[src/rtl/device_ctrl_mc_pkg.sv]
// Shared types and constants for the multi-channel device controller (package device_ctrl_pkg).
// The status-register fields here are only used when DEVICE_CTRL_STATUS_EN is defined.
package device_ctrl_pkg;

  typedef enum logic [1:0] {
    IDLE,
    ACCESS,
    RESP
  } state_e;

  // Widest device count onehot() can encode; callers size-cast down to N_DEV.
  localparam int MAX_DEV = 64;

  // All-ones address; callers slice it to their own address width.
  localparam logic [63:0] STATUS_ADDR = '1;

  localparam int TXN_CNT_W  = 16;
  localparam int ERR_CNT_W  = 8;
  localparam int LAST_IDX_W = 8;
  localparam int STATUS_W   = TXN_CNT_W + ERR_CNT_W + LAST_IDX_W;

  function automatic logic [MAX_DEV-1:0] onehot(input int unsigned idx);
    logic [MAX_DEV-1:0] v;
    v      = '0;
    v[idx] = 1'b1;
    return v;
  endfunction

endpackage

[src/rtl/device_ctrl_mc_timeout_cnt.sv]
// Ack-timeout counter for device_ctrl_mc: cleared by load, counts up on inc,
// and stops at TIMEOUT-1 where the terminal-count flag is raised.
module dev_timeout_cnt #(
  parameter int TIMEOUT = 15
) (
  input  logic CLOCK_50,
  input  logic RESET_N,
  input  logic load,
  input  logic inc,
  output logic tc
);

  localparam int CNT_W = (TIMEOUT > 1) ? $clog2(TIMEOUT) : 1;
  localparam logic [CNT_W-1:0] LAST = CNT_W'(TIMEOUT - 1);

  logic [CNT_W-1:0] count;

  // NOTE: sequential state is always written with <= so every register in the
  // design samples the values from before the clock edge, independent of order.
  always_ff @(posedge CLOCK_50 or negedge RESET_N) begin
    if (!RESET_N)
      count <= '0;
    else if (load)
      count <= '0;
    else if (inc && !tc)
      count <= count + 1'b1;
  end

  assign tc = (count == LAST);

endmodule

[src/rtl/device_ctrl_mc.sv]
// Multi-channel device read/write controller: one request at a time, decoded by
// the top address bits to N_DEV channels, with ack timeout. DEVICE_CTRL_STATUS_EN
// adds an internal status register at the all-ones address.
module device_ctrl_mc
  import device_ctrl_pkg::*;
#(
  parameter int ADDR_W  = 32,
  parameter int DATA_W  = 32,
  parameter int N_DEV   = 4,
  parameter int SEL_W   = $clog2(N_DEV),
  parameter int TIMEOUT = 15
) (
  input  logic                    CLOCK_50,
  input  logic                    RESET_N,
  input  logic                    req_valid,
  output logic                    req_ready,
  input  logic                    req_rw,
  input  logic [ADDR_W-1:0]       req_addr,
  input  logic [DATA_W-1:0]       req_wdata,
  output logic                    resp_valid,
  input  logic                    resp_ready,
  output logic [DATA_W-1:0]       resp_rdata,
  output logic                    resp_err,
  output logic [N_DEV-1:0]        dev_sel,
  output logic                    dev_rw,
  output logic [ADDR_W-SEL_W-1:0] dev_addr,
  output logic [DATA_W-1:0]       dev_wdata,
  input  logic [N_DEV*DATA_W-1:0] dev_rdata,
  input  logic [N_DEV-1:0]        dev_ack
);

  state_e             state;
  logic [SEL_W-1:0]   cur_idx;
  logic [SEL_W-1:0]   req_idx;
  logic               accept;
  logic               ack_hit;
  logic               cnt_tc;
  logic               access_done;
  logic               access_timeout;
  logic [DATA_W-1:0]  sel_rdata;
  logic               status_hit;
  logic [STATUS_W-1:0] status_word;

  assign req_idx        = req_addr[ADDR_W-1 -: SEL_W];
  assign accept         = (state == IDLE) && req_ready && req_valid;
  assign ack_hit        = dev_ack[cur_idx];
  assign sel_rdata      = dev_rdata[cur_idx*DATA_W +: DATA_W];
  assign access_done    = (state == ACCESS) && (ack_hit || cnt_tc);
  assign access_timeout = (state == ACCESS) && !ack_hit && cnt_tc;

  dev_timeout_cnt #(
    .TIMEOUT (TIMEOUT)
  ) u_timeout_cnt (
    .CLOCK_50 (CLOCK_50),
    .RESET_N  (RESET_N),
    .load     (accept),
    .inc      (state == ACCESS),
    .tc       (cnt_tc)
  );

`ifdef DEVICE_CTRL_STATUS_EN
  logic [TXN_CNT_W-1:0]  txn_count;
  logic [ERR_CNT_W-1:0]  err_count;
  logic [LAST_IDX_W-1:0] last_idx;

  assign status_hit  = (req_addr == STATUS_ADDR[ADDR_W-1:0]);
  assign status_word = {txn_count, err_count, last_idx};

  // A status write takes priority; it cannot coincide with a completing access.
  always_ff @(posedge CLOCK_50 or negedge RESET_N) begin
    if (!RESET_N) begin
      txn_count <= '0;
      err_count <= '0;
      last_idx  <= '0;
    end else if (accept && status_hit && req_rw) begin
      txn_count <= '0;
      err_count <= '0;
    end else if (access_done) begin
      last_idx <= LAST_IDX_W'(cur_idx);
      if (txn_count != '1)
        txn_count <= txn_count + 1'b1;
      if (access_timeout && (err_count != '1))
        err_count <= err_count + 1'b1;
    end
  end
`else
  assign status_hit  = 1'b0;
  assign status_word = '0;
`endif

  always_ff @(posedge CLOCK_50 or negedge RESET_N) begin
    if (!RESET_N) begin
      state      <= IDLE;
      cur_idx    <= '0;
      req_ready  <= 1'b0;
      resp_valid <= 1'b0;
      resp_rdata <= '0;
      resp_err   <= 1'b0;
      dev_sel    <= '0;
      dev_rw     <= 1'b0;
      dev_addr   <= '0;
      dev_wdata  <= '0;
    end else begin
      case (state)
        IDLE: begin
          req_ready <= 1'b1;
          if (accept) begin
            req_ready <= 1'b0;
            if (status_hit) begin
              state      <= RESP;
              resp_valid <= 1'b1;
              resp_err   <= 1'b0;
              resp_rdata <= req_rw ? '0 : DATA_W'(status_word);
            end else begin
              state     <= ACCESS;
              cur_idx   <= req_idx;
              dev_sel   <= N_DEV'(onehot(32'(req_idx)));
              dev_rw    <= req_rw;
              dev_addr  <= req_addr[ADDR_W-SEL_W-1:0];
              dev_wdata <= req_wdata;
            end
          end
        end

        ACCESS: begin
          // Ack is tested first so an ack on the terminal-count cycle still succeeds.
          if (ack_hit) begin
            state      <= RESP;
            resp_valid <= 1'b1;
            resp_err   <= 1'b0;
            resp_rdata <= dev_rw ? '0 : sel_rdata;
            dev_sel    <= '0;
          end else if (cnt_tc) begin
            state      <= RESP;
            resp_valid <= 1'b1;
            resp_err   <= 1'b1;
            resp_rdata <= '0;
            dev_sel    <= '0;
          end
        end

        RESP: begin
          if (resp_ready) begin
            state      <= IDLE;
            resp_valid <= 1'b0;
            resp_rdata <= '0;
            resp_err   <= 1'b0;
            req_ready  <= 1'b1;
          end
        end

        default: state <= IDLE;
      endcase
    end
  end

endmodule

[config.mk]
export PLATFORM = ihp-sg13g2
export DESIGN_NAME = device_ctrl_mc
export DESIGN_NICKNAME = d
export VERILOG_FILES = /design/src/rtl/device_ctrl_mc_pkg.sv /design/src/rtl/device_ctrl_mc_timeout_cnt.sv /design/src/rtl/device_ctrl_mc.sv
export SDC_FILE = /design/constraint.sdc
export NUM_CORES = 1
export LEC_CHECK = 0
export BUFFER_PORTS_ARGS = -buffer_cell sg13g2_buf_2
export CORE_ASPECT_RATIO = 1.75
export CORE_MARGIN = 22
export CORE_UTILIZATION = 47
export DETAILED_ROUTE_END_ITERATION = 8
export PLACE_DENSITY_LB_ADDON = 0.15
export REMOVE_ABC_BUFFERS = 1
export SYNTH_ARGS = -nofsm -noshare
export SYNTH_HDL_FRONTEND = slang
export SYNTH_SLANG_ARGS = --single-unit
[constraint.sdc]
create_clock -name CLOCK_50 -period 1.4 [get_ports CLOCK_50]
set_input_delay 0.21 -clock CLOCK_50 [delete_from_list [all_inputs] [get_ports CLOCK_50]]
set_output_delay 0.21 -clock CLOCK_50 [all_outputs]
set_load 0.01 [all_outputs]
==> results of run 1 <==
[worst max-delay path: stages (launching register included)]
cell and delay (ns):
dfrbpq_1 0.20, mux4_1 0.24, buf_1 0.11, o21ai_1 0.15, buf_8 0.12, buf_2 0.09, buf_2 0.12, a21o_1 0.12
[registers in the layout (all words and copies together), names as in the netlist]
name,count
cur_idx,2
dev_rw,1
resp_rdata,32
dev_wdata,32
u_timeout_cnt.count,4
dev_addr,30
dev_sel,4
state,2
req_ready,1
resp_valid,1
resp_err,1
[logic make-up after synthesis]
group	synth area share (%)
flops	55.8
mux	25.1
simple gates	6.67
compound gates	5.98
buf+inv	5.85
xor+xnor	0.602
[worst max path at each step]
| stage | start | to | slack, ns |
|---|---|---|---|
| 6_report | cur_idx[0] | resp_rdata[8] | 0.13 |
| 3_5_place_dp | dev_ack[3] | resp_rdata[25] | 0.02 |
| 4_1_cts | cur_idx[0] | resp_rdata[27] | 0.04 |
| 5_1_grt | state[1] | resp_rdata[8] | 0.03 |
| 2_1_floorplan | cur_idx[0] | resp_rdata[24] | -1.66 |
| 3_3_place_gp | dev_ack[2] | resp_rdata[26] | 0.06 |
[synthesized netlist by cell type]
cell type  number
a21o_1         39
a21oi_1         4
and2_1          1
and3_1          2
buf_1           4
buf_16          7
buf_2           8
buf_4           4
buf_8           3
dfrbpq_1      110
inv_1           3
mux2_1         64
mux4_1         33
nand2_1         4
nand2b_1        1
nand2b_2        1
nand3_1         2
nand3b_1        1
nor2_1          6
nor2b_1         4
nor2b_2        30
nor3_1          3
nor3_2          1
o21ai_1         5
or2_1           1
or3_1           1
xnor2_1         1
xor2_1          3
[repair_timing]
item	in CTS	in global routing
endpoints found under the setup margin	0	22
resized for setup	0	2
setup buffers	0	2
[per-stage QoR]
step	cell area [um2]	hold WS (ns)	setup slack [ns]	setup TNS [ns]	total power, mW
after floorplan	9100	0.297	-1.66	-79.06	10.2
after global placement	12300	0.286	0.0625	0	12.0
after detailed placement	12300	0.301	0.0208	0	12.1
after CTS	13100	0.0856	0.0368	0	14.7
after global routing	13100	0.0832	0.0287	0	15.3
final	13100	0.108	0.126	0	14.6
[power breakdown]
group / internal, mW / switching (mW) / total [mW]
registers: 6.38 / 0.511 / 6.89
clock network: 1.71 / 0.862 / 2.58
logic: 3.15 / 2.00 / 5.14
total: 11.2 / 3.37 / 14.6
[layout make-up]
| type | instances | area, um2 |
|---|---|---|
| Fill cell | 903 | 6880 |
| Sequential cell | 110 | 5390 |
| Multi-Input combinational cell | 207 | 3700 |
| Timing Repair Buffer | 363 | 3260 |
| Clock buffer | 17 | 749 |
| Inverter | 3 | 16.3 |
| Clock inverter | 2 | 10.9 |
[metal layers]
| layer | part of all wire [%] | vias up | GRT usage [%] |
|---|---|---|---|
| Metal5 | 0 | - | 0 |
| Metal4 | 0.11 | 0 | 0 |
| Metal3 | 53 | 8 | 17.4 |
| Metal2 | 47 | 1835 | 20.7 |
| Metal1 | - | 2103 | - |
==> metrics.md, run 1 <==
| Metric | Value |
|---|---|
| WHS Endpoint | `dev_wdata[25]` |
| H-Tree Level Count | `4` |
| Hold Startpoint | `req_wdata[25]` |
| Placer Congestion | `0.645` |
| Total GRT Usage | `9.44%` |
| Iteration-0 DRC Markers | `174` |
| Initial antenna violation count | `0` |
| Number of global-route vias before repair | `4599` |
| Post-Syn Instances | `346` |
| Max-cap check violation count | `0` |
| Starting Density | `48.2%` |
| Nets | `903` |
| CP Launch Type | `register` |
| CTS Buf Count | `17` |
| Min Tclk post-route | `1.27 ns` |
| Detailed Place HPWL | `21000 um` |
| CP Data Arrival Time | `1.45 ns` |
| First-pass GRT wire length | `36300 um` |
| Top post-synthesis cells by area | `dfrbpq_1, mux4_1, mux2_1` |
| #FFs+latches synth | `110` |
| Chip width | `152 um` |
| Hold WC Path Type | `in -> reg` |
| Outcome | `finished, violations left` |
| Sequential area share after synthesis | `55.8%` |
| Worst skew pair latency | `0.29 ns` |
| Placed Cells | `681` |
| R2R Path Start | `cur_idx[0]` |
| Slew @ Worst Pin | `0.289 ns` |
| # diodes | `0` |
| Die Y | `234 um` |
| RSZ-0062 raised after global routing | `false` |
| Via Count | `3946` |
| Peak supply drop | `19600 uV` |
| Total congestion overflow | `0` |
| Library cells used by synthesis | `28` |
| FMAX | `785 MHz` |
| DR pass1 iterations | `4` |
| Crit Path Category | `reg -> reg` |
| Crit path max fanout | `8` |
| Drt wl/cell | `35.2 um` |
| Endpoints failing hold | `0` |
| Slew Limit Fails | `0` |
| Commonest cells after routing, fill and taps aside | `buf_2, dfrbpq_1, mux2_1, buf_1, a21o_1` |
| CP Capture Type | `register` |
| Cell count of the worst reg-to-reg path | `7` |
| Reg2reg end | `resp_rdata[8]` |
| WL Metal4 | `26 um` |
| Routed wl Metal3 | `13000 um` |
| Syn_area_per_cell | `27.9 um2` |
| Synth Cell Area | `0.00965 mm2` |
| Number of max-fanout violations in the final report | `1` |
| Buffers on Ports | `302` |
| Share of layout cells above drive strength 1 | `52.3%` |
| Tapcell count | `0` |
| Routed Antenna Nets | `0` |
| Row cnt | `49` |
| DR vias/cell | `5.62` |
| Clock Sink Count | `110` |
| Pleak | `549 nW` |
| Final worst path period share | `91.0%` |
| Register-to-Register Setup Slack | `0.13 ns` |
| Largest net degree at the start of global routing | `17` |
| Critical Path RT | `1.58 ns` |
| Core Region | `0.0200 mm2` |
| Post-layout util | `65.6%` |
| Clock Path Buffers | `2` |
| Failing checks | `max-fanout violations` |
| Yosys Warn Count | `1` |
| TritonCTS clock tree | `built` |
| # IOs | `303` |
| Area fraction of the dominant cell type after synthesis | `55.8%` |
| Cell Count, Final, Fillers Out | `702` |
| PwrDens | `1110 mW/mm2` |
| Die area | `0.0356 mm2` |
| Wl on Metal2 | `11700 um` |
| Hold_buf cts | `0` |
| Setup violators final | `0` |
| Max transition margin | `88.5%` |
| Root buf cell | `buf_8` |
| Clk slew on worst S/H paths | `0.03 ns` |
| Area Growth Syn to Fin | `35.9%` |
| # DRC | `0` |
| Most common cell after layout, fill and taps aside | `buf_2` |
| Clk_skew | `0.00477 ns` |
| DRT Wirelength | `24700 um` |
| Hold path depth | `2` |
| Post-synth top area cell | `dfrbpq_1` |
Note: power is estimated with default switching activity, not from simulation.
==> run 2: changes to the inputs <==
--- a/config.mk
+++ b/config.mk
@@ -8,7 +8,8 @@
 export BUFFER_PORTS_ARGS = -buffer_cell sg13g2_buf_2
 export CORE_ASPECT_RATIO = 1.75
 export CORE_MARGIN = 22
-export CORE_UTILIZATION = 47
+export CORE_UTILIZATION = 48
+export CTS_BUF_LIST = sg13g2_buf_8
 export DETAILED_ROUTE_END_ITERATION = 8
 export PLACE_DENSITY_LB_ADDON = 0.15
 export REMOVE_ABC_BUFFERS = 1
==> metrics.md, run 2 (synthesis results as in run 1) <==
| Metric | Value |
|---|---|
| CTS Buf Count | `17 (unchanged)` |
| Worst setup path start | `state[1]` |
| Via Count | `3902 (-1.1%)` |
| FMAX | `777 MHz (-1.0%)` |
| Clock Path Buffers | `2 (unchanged)` |
| Detailed Place HPWL | `20800 um (-1.0%)` |
| # DRC | `0 (unchanged)` |
| CP Capture Type | `register` |
| Number of global-route vias before repair | `4469 (-2.8%)` |
| Area of the multi-input gates | `0.00370 mm2 (unchanged)` |
| PwrDens | `1070 mW/mm2 (-3.9%)` |
| TritonCTS clock tree | `built` |
| Wl on Metal2 | `11300 um (-2.9%)` |
| Chip width | `151 um (-0.75%)` |
| DR pass1 iterations | `4 (unchanged)` |
| Crit Path Category | `reg -> reg` |
| Setup slack at placement | `0.0328 ns (+0.0120 ns)` |
| Die Y | `232 um (-0.85%)` |
| Cell Count, Final, Fillers Out | `701 (-0.14%)` |
| Critical Path RT | `1.51 ns (-0.07 ns)` |
| CP Launch Type | `register` |
| Starting Density | `48.7% (+0.43 points)` |
| Most common cell after layout, fill and taps aside | `buf_2` |
| Final worst path period share | `91.9% (+0.93 points)` |
| CP Data Arrival Time | `1.40 ns (-0.05 ns)` |
| Setup violators final | `0 (unchanged)` |
| Root buf cell | `buf_8` |
| Filler cells | `933 (+3.3%)` |
| DRT Wirelength | `24200 um (-2.1%)` |
| Buffers on Ports | `302 (unchanged)` |
| Initial antenna violation count | `0 (unchanged)` |
| Hold WC Path Type | `in -> reg` |
| Share of layout cells above drive strength 1 | `52.6% (+0.36 points)` |
| Pleak | `547 nW (-0.47%)` |
| WL Metal4 | `124 um (+380%)` |
| H-Tree Level Count | `4 (unchanged)` |
| Peak supply drop | `8810 uV (-55%)` |
| Crit path max fanout | `8 (unchanged)` |
| Endpoints failing hold | `0 (unchanged)` |
| Storage cell area | `0.00539 mm2 (unchanged)` |
| Clk slew on worst S/H paths | `0.03 ns (about the same)` |
| Final instance area | `0.0127 mm2 (-2.8%)` |
| Area Growth Syn to Fin | `32.1%` |
| Min Tclk post-route | `1.29 ns (+0.0131 ns)` |
| Routed wl Metal3 | `12700 um (-2.1%)` |
| Worst skew pair latency | `0.23 ns (-0.06 ns)` |
| Largest net degree at the start of global routing | `17 (unchanged)` |
| Max transition margin | `87.4% (-1.1 points)` |
| Largest regs | `dev_wdata: 32 flops, resp_rdata: 32 flops, dev_addr: 30 flops` |
| Placed Cells | `682 (+0.15%)` |
| First-pass GRT wire length | `34600 um (-4.5%)` |
| Outcome | `finished, violations left` |
| # diodes | `0 (unchanged)` |
| Drt wl/cell | `34.5 um (-1.9%)` |
| Tapcell count | `0 (unchanged)` |
| Total GRT Usage | `9.24% (-0.20 points)` |
| Routed Antenna Nets | `0 (unchanged)` |
| Hold_buf cts | `0 (unchanged)` |
| Hold Startpoint | `req_addr[20]` |
| Core Region | `0.0198 mm2 (-0.89%)` |
| Nets | `902 (-0.11%)` |
| Max-cap check violation count | `0 (unchanged)` |
| Row cnt | `49 (unchanged)` |
| Placer Congestion | `0.662 (+2.7%)` |
| Setup ws final | `0.113 ns (-0.0131 ns)` |
| Clk_skew | `0.00282 ns (-0.00195 ns)` |
| R2R Path Start | `state[1]` |
| RSZ-0062 raised after global routing | `false` |
| Setup TNS | `0 ns (unchanged)` |
| Slew @ Worst Pin | `0.316 ns (+0.0270 ns)` |
| Failing checks | `max-fanout violations` |
| Total congestion overflow | `0 (unchanged)` |
| Slew Limit Fails | `0 (unchanged)` |
| Post-layout util | `64.3% (-1.3 points)` |
| Post-DP Area | `0.0123 mm2 (unchanged)` |
| Clock Sink Count | `110 (unchanged)` |
| # IOs | `303 (unchanged)` |
| Number of post-CTS setup repair buffers | `0 (unchanged)` |
| Post-CTS sizing | `0 (unchanged)` |
| Number of max-fanout violations in the final report | `1 (unchanged)` |
| DR vias/cell | `5.57 (-0.97%)` |
| Die area | `0.0350 mm2 (-1.6%)` |
| Commonest cells after routing, fill and taps aside | `buf_2, dfrbpq_1, mux2_1, buf_1, a21o_1` |
| Iteration-0 DRC Markers | `169 (-2.9%)` |
## run 2: final cells by class
type | count | share of cell area, %
timing repair buffer | 362 | 25.4
sequential | 110 | 42.3
multi-input combinational | 207 | 29.0
clock inverter | 2 | 0.0854
inverter | 3 | 0.128
clock buffer | 17 | 3.15
## run 2: metal layers
metal,global-route usage [%],part of all wire [%],vias up
Metal5,0,0,-
Metal4,0,0.51,0
Metal3,16.7,53,39
Metal2,20.6,47,1765
Metal1,-,-,2098
## run 2: report_power, final
part / internal (mW) / switching (mW)
logic: 3.14 / 2.00
clock network: 0.889 / 0.705
registers: 6.38 / 0.520
total: 10.4 / 3.23
## run 2: final timing paths
kind	endpoint	slack [ns]	depth (start not counted)
setup / recovery	resp_rdata[29]	0.11	7
hold / removal	dev_addr[20]	0.17	2
setup reg to reg	resp_rdata[29]	0.11	7
hold reg to reg	resp_rdata[30]	0.31	1
max in group asynchronous	resp_rdata[28]	0.65	3
min in group asynchronous	dev_addr[1]	0.37	2
## run 2: stage by stage
step / power (mW) / hold slack, ns
global placement: 12.0 / 0.298
finish: 13.6 / 0.170
floorplan: 10.2 / 0.297
global route: 14.3 / 0.147
CTS: 13.8 / 0.154
detailed placement: 12.1 / 0.301
## run 2: critical path, stage by stage (launching register included)
cell,delay (ns)
dfrbpq_1,0.23
nand2b_2,0.17
a21o_1,0.16
o21ai_1,0.15
buf_8,0.12
buf_2,0.08
buf_2,0.13
a21o_1,0.14
==> run 3: changes to the inputs <==
--- a/config.mk
+++ b/config.mk
@@ -6,9 +6,11 @@
 export NUM_CORES = 1
 export LEC_CHECK = 0
 export BUFFER_PORTS_ARGS = -buffer_cell sg13g2_buf_2
+export CELL_PAD_IN_SITES_DETAIL_PLACEMENT = 2
+export CELL_PAD_IN_SITES_GLOBAL_PLACEMENT = 2
 export CORE_ASPECT_RATIO = 1.75
 export CORE_MARGIN = 22
-export CORE_UTILIZATION = 48
+export CORE_UTILIZATION = 32
 export CTS_BUF_LIST = sg13g2_buf_8
 export DETAILED_ROUTE_END_ITERATION = 8
 export PLACE_DENSITY_LB_ADDON = 0.15
==> metrics.md, run 3 (synthesis results as in run 1) <==
| Metric | Value |
|---|---|
| Critical Path RT | `1.53 ns (+0.02 ns)` |
| Buffers on Ports | `302 (unchanged)` |
| Nets | `908 (+0.67%)` |
| Chip width | `175 um (+16%)` |
| Placer Congestion | `0.639 (-3.5%)` |
| RSZ-0062 raised after global routing | `false` |
| Hold_ws | `0.161 ns (-0.00970 ns)` |
| CP Capture Type | `register` |
| Biggest cell delay along the critical path | `0.28 ns (+0.05 ns)` |
| Final worst path period share | `87.0% (-4.9 points)` |
| Worst skew pair latency | `0.24 ns (about the same)` |
| Number of post-CTS setup repair buffers | `0 (unchanged)` |
| Die area | `0.0480 mm2 (+37%)` |
| Number of max-fanout violations in the final report | `1 (unchanged)` |
| DR pass1 iterations | `4 (unchanged)` |
| Post-DP Area | `0.0125 mm2 (+1.1%)` |
| TritonCTS clock tree | `built` |
| Final instance area | `0.0129 mm2 (+1.0%)` |
| Pleak | `1130 nW (+110%)` |
| # diodes | `0 (unchanged)` |
| Largest regs | `dev_wdata: 32 flops, resp_rdata: 32 flops, dev_addr: 30 flops` |
| Starting Density | `32.5% (-16 points)` |
| Clk_skew | `0.0193 ns (+0.0165 ns)` |
| Iteration-0 DRC Markers | `110 (-35%)` |
| CTS Buf Count | `17 (unchanged)` |
| DR vias/cell | `5.71 (+2.6%)` |
| Routed Antenna Nets | `0 (unchanged)` |
| Largest net degree at the start of global routing | `17 (unchanged)` |
| PnR Total Power | `13.9 mW (+1.6%)` |
| Hold_buf cts | `0 (unchanged)` |
| Min Tclk post-route | `1.22 ns (-0.0686 ns)` |
| Via Count | `4037 (+3.5%)` |
| First-pass GRT wire length | `40100 um (+16%)` |
| Setup violators final | `0 (unchanged)` |
| Initial antenna violation count | `0 (unchanged)` |
| Crit Path Category | `reg -> reg` |
| Row cnt | `60 (+22%)` |
| Outcome | `finished, violations left` |
| Root buf cell | `buf_8` |
| Clock Path Buffers | `2 (unchanged)` |
| DRT Wirelength | `28000 um (+16%)` |
| # IOs | `303 (unchanged)` |
| Tapcell count | `0 (unchanged)` |
| Failing checks | `max-fanout violations` |
| CP Launch Type | `register` |
| Max transition margin | `88.7% (+1.3 points)` |
| Core Region | `0.0297 mm2 (+50%)` |
| Detailed Place HPWL | `24300 um (+16%)` |
| # DRC | `0 (unchanged)` |
| PwrDens | `1080 mW/mm2 (+0.63%)` |
| Max-cap check violation count | `0 (unchanged)` |
| Most common cell after layout, fill and taps aside | `buf_2` |
| Post-CTS sizing | `0 (unchanged)` |
| Die Y | `274 um (+18%)` |
| Crit path max fanout | `8 (unchanged)` |
| Total congestion overflow | `0 (unchanged)` |
| Drt wl/cell | `39.6 um (+15%)` |
| CP Data Arrival Time | `1.35 ns (-0.05 ns)` |
| Hold WC Path Type | `in -> reg` |
| Slew Limit Fails | `0 (unchanged)` |
| Clk slew on worst S/H paths | `0.03 ns (about the same)` |
| Worst path top cell family by delay | `buffers and inverters` |
| FMAX | `821 MHz (+5.6%)` |
| Commonest cells after routing, fill and taps aside | `buf_2, dfrbpq_1, mux2_1, a21o_1, buf_1` |
| Slowest-stage cell, CP | `mux4_1` |
| Peak supply drop | `11300 uV (+28%)` |
| CP bufs+invs | `2 (-1)` |
| Area Growth Syn to Fin | `33.4%` |
| Total GRT Usage | `7.81% (-1.4 points)` |
| CP Cell Sequence | `buf_2, buf_2, mux4_1, nor2b_2, a21o_1` |
| Share of layout cells above drive strength 1 | `53.9% (+1.3 points)` |
| Slew @ Worst Pin | `0.284 ns (-0.0314 ns)` |
| Clock Sink Count | `110 (unchanged)` |
| Worst path most repeated cell | `buf_2` |
| Endpoints failing hold | `0 (unchanged)` |
| H-Tree Level Count | `4 (unchanged)` |
| Number of global-route vias before repair | `4789 (+7.2%)` |
-- run 3: power by group --
group	total, mW	switching [mW]	internal, mW
logic	5.31	2.09	3.22
registers	6.91	0.530	6.38
clock network	1.65	0.757	0.890
-- run 3: worst paths after layout --
check / startpoint / endpoint / slack, ns / cells after the start
worst max register to register: cur_idx[0] / resp_rdata[31] / 0.18 / 5
min in group asynchronous: RESET_N / resp_rdata[30] / 0.26 / 1
worst max-delay path: cur_idx[0] / resp_rdata[31] / 0.18 / 5
max in group asynchronous: RESET_N / u_timeout_cnt.count[1] / 0.66 / 3
worst min register to register: resp_rdata[11] / resp_rdata[11] / 0.31 / 1
worst min-delay path: req_wdata[8] / dev_wdata[8] / 0.16 / 2
-- run 3: per-stage QoR --
stage          TNS (ns)  utilization, %  setup WS, ns  cells
2_1_floorplan    -79.06               -         -1.66    320
3_3_place_gp          0            41.9         0.182    688
3_5_place_dp          0            41.9         0.140    688
4_1_cts               0            43.3         0.135    707
6_report              0            43.3         0.182    707
5_1_grt               0            43.3         0.108    707
-- run 3: cell type report --
class / instances / area [um2]
fill: 1868 / 16800
timing repair buffer: 368 / 3360
clock buffer: 17 / 401
clock inverter: 2 / 10.9
sequential: 110 / 5390
inverter: 3 / 16.3
multi-input combinational: 207 / 3700
-- run 3: metal layers --
metal	track usage, %	vias to the layer above	wire [um]
Metal5	0	-	0
Metal4	0	0	82
Metal3	14.1	8	14500
Metal2	17.4	1923	13400
Metal1	-	2106	-
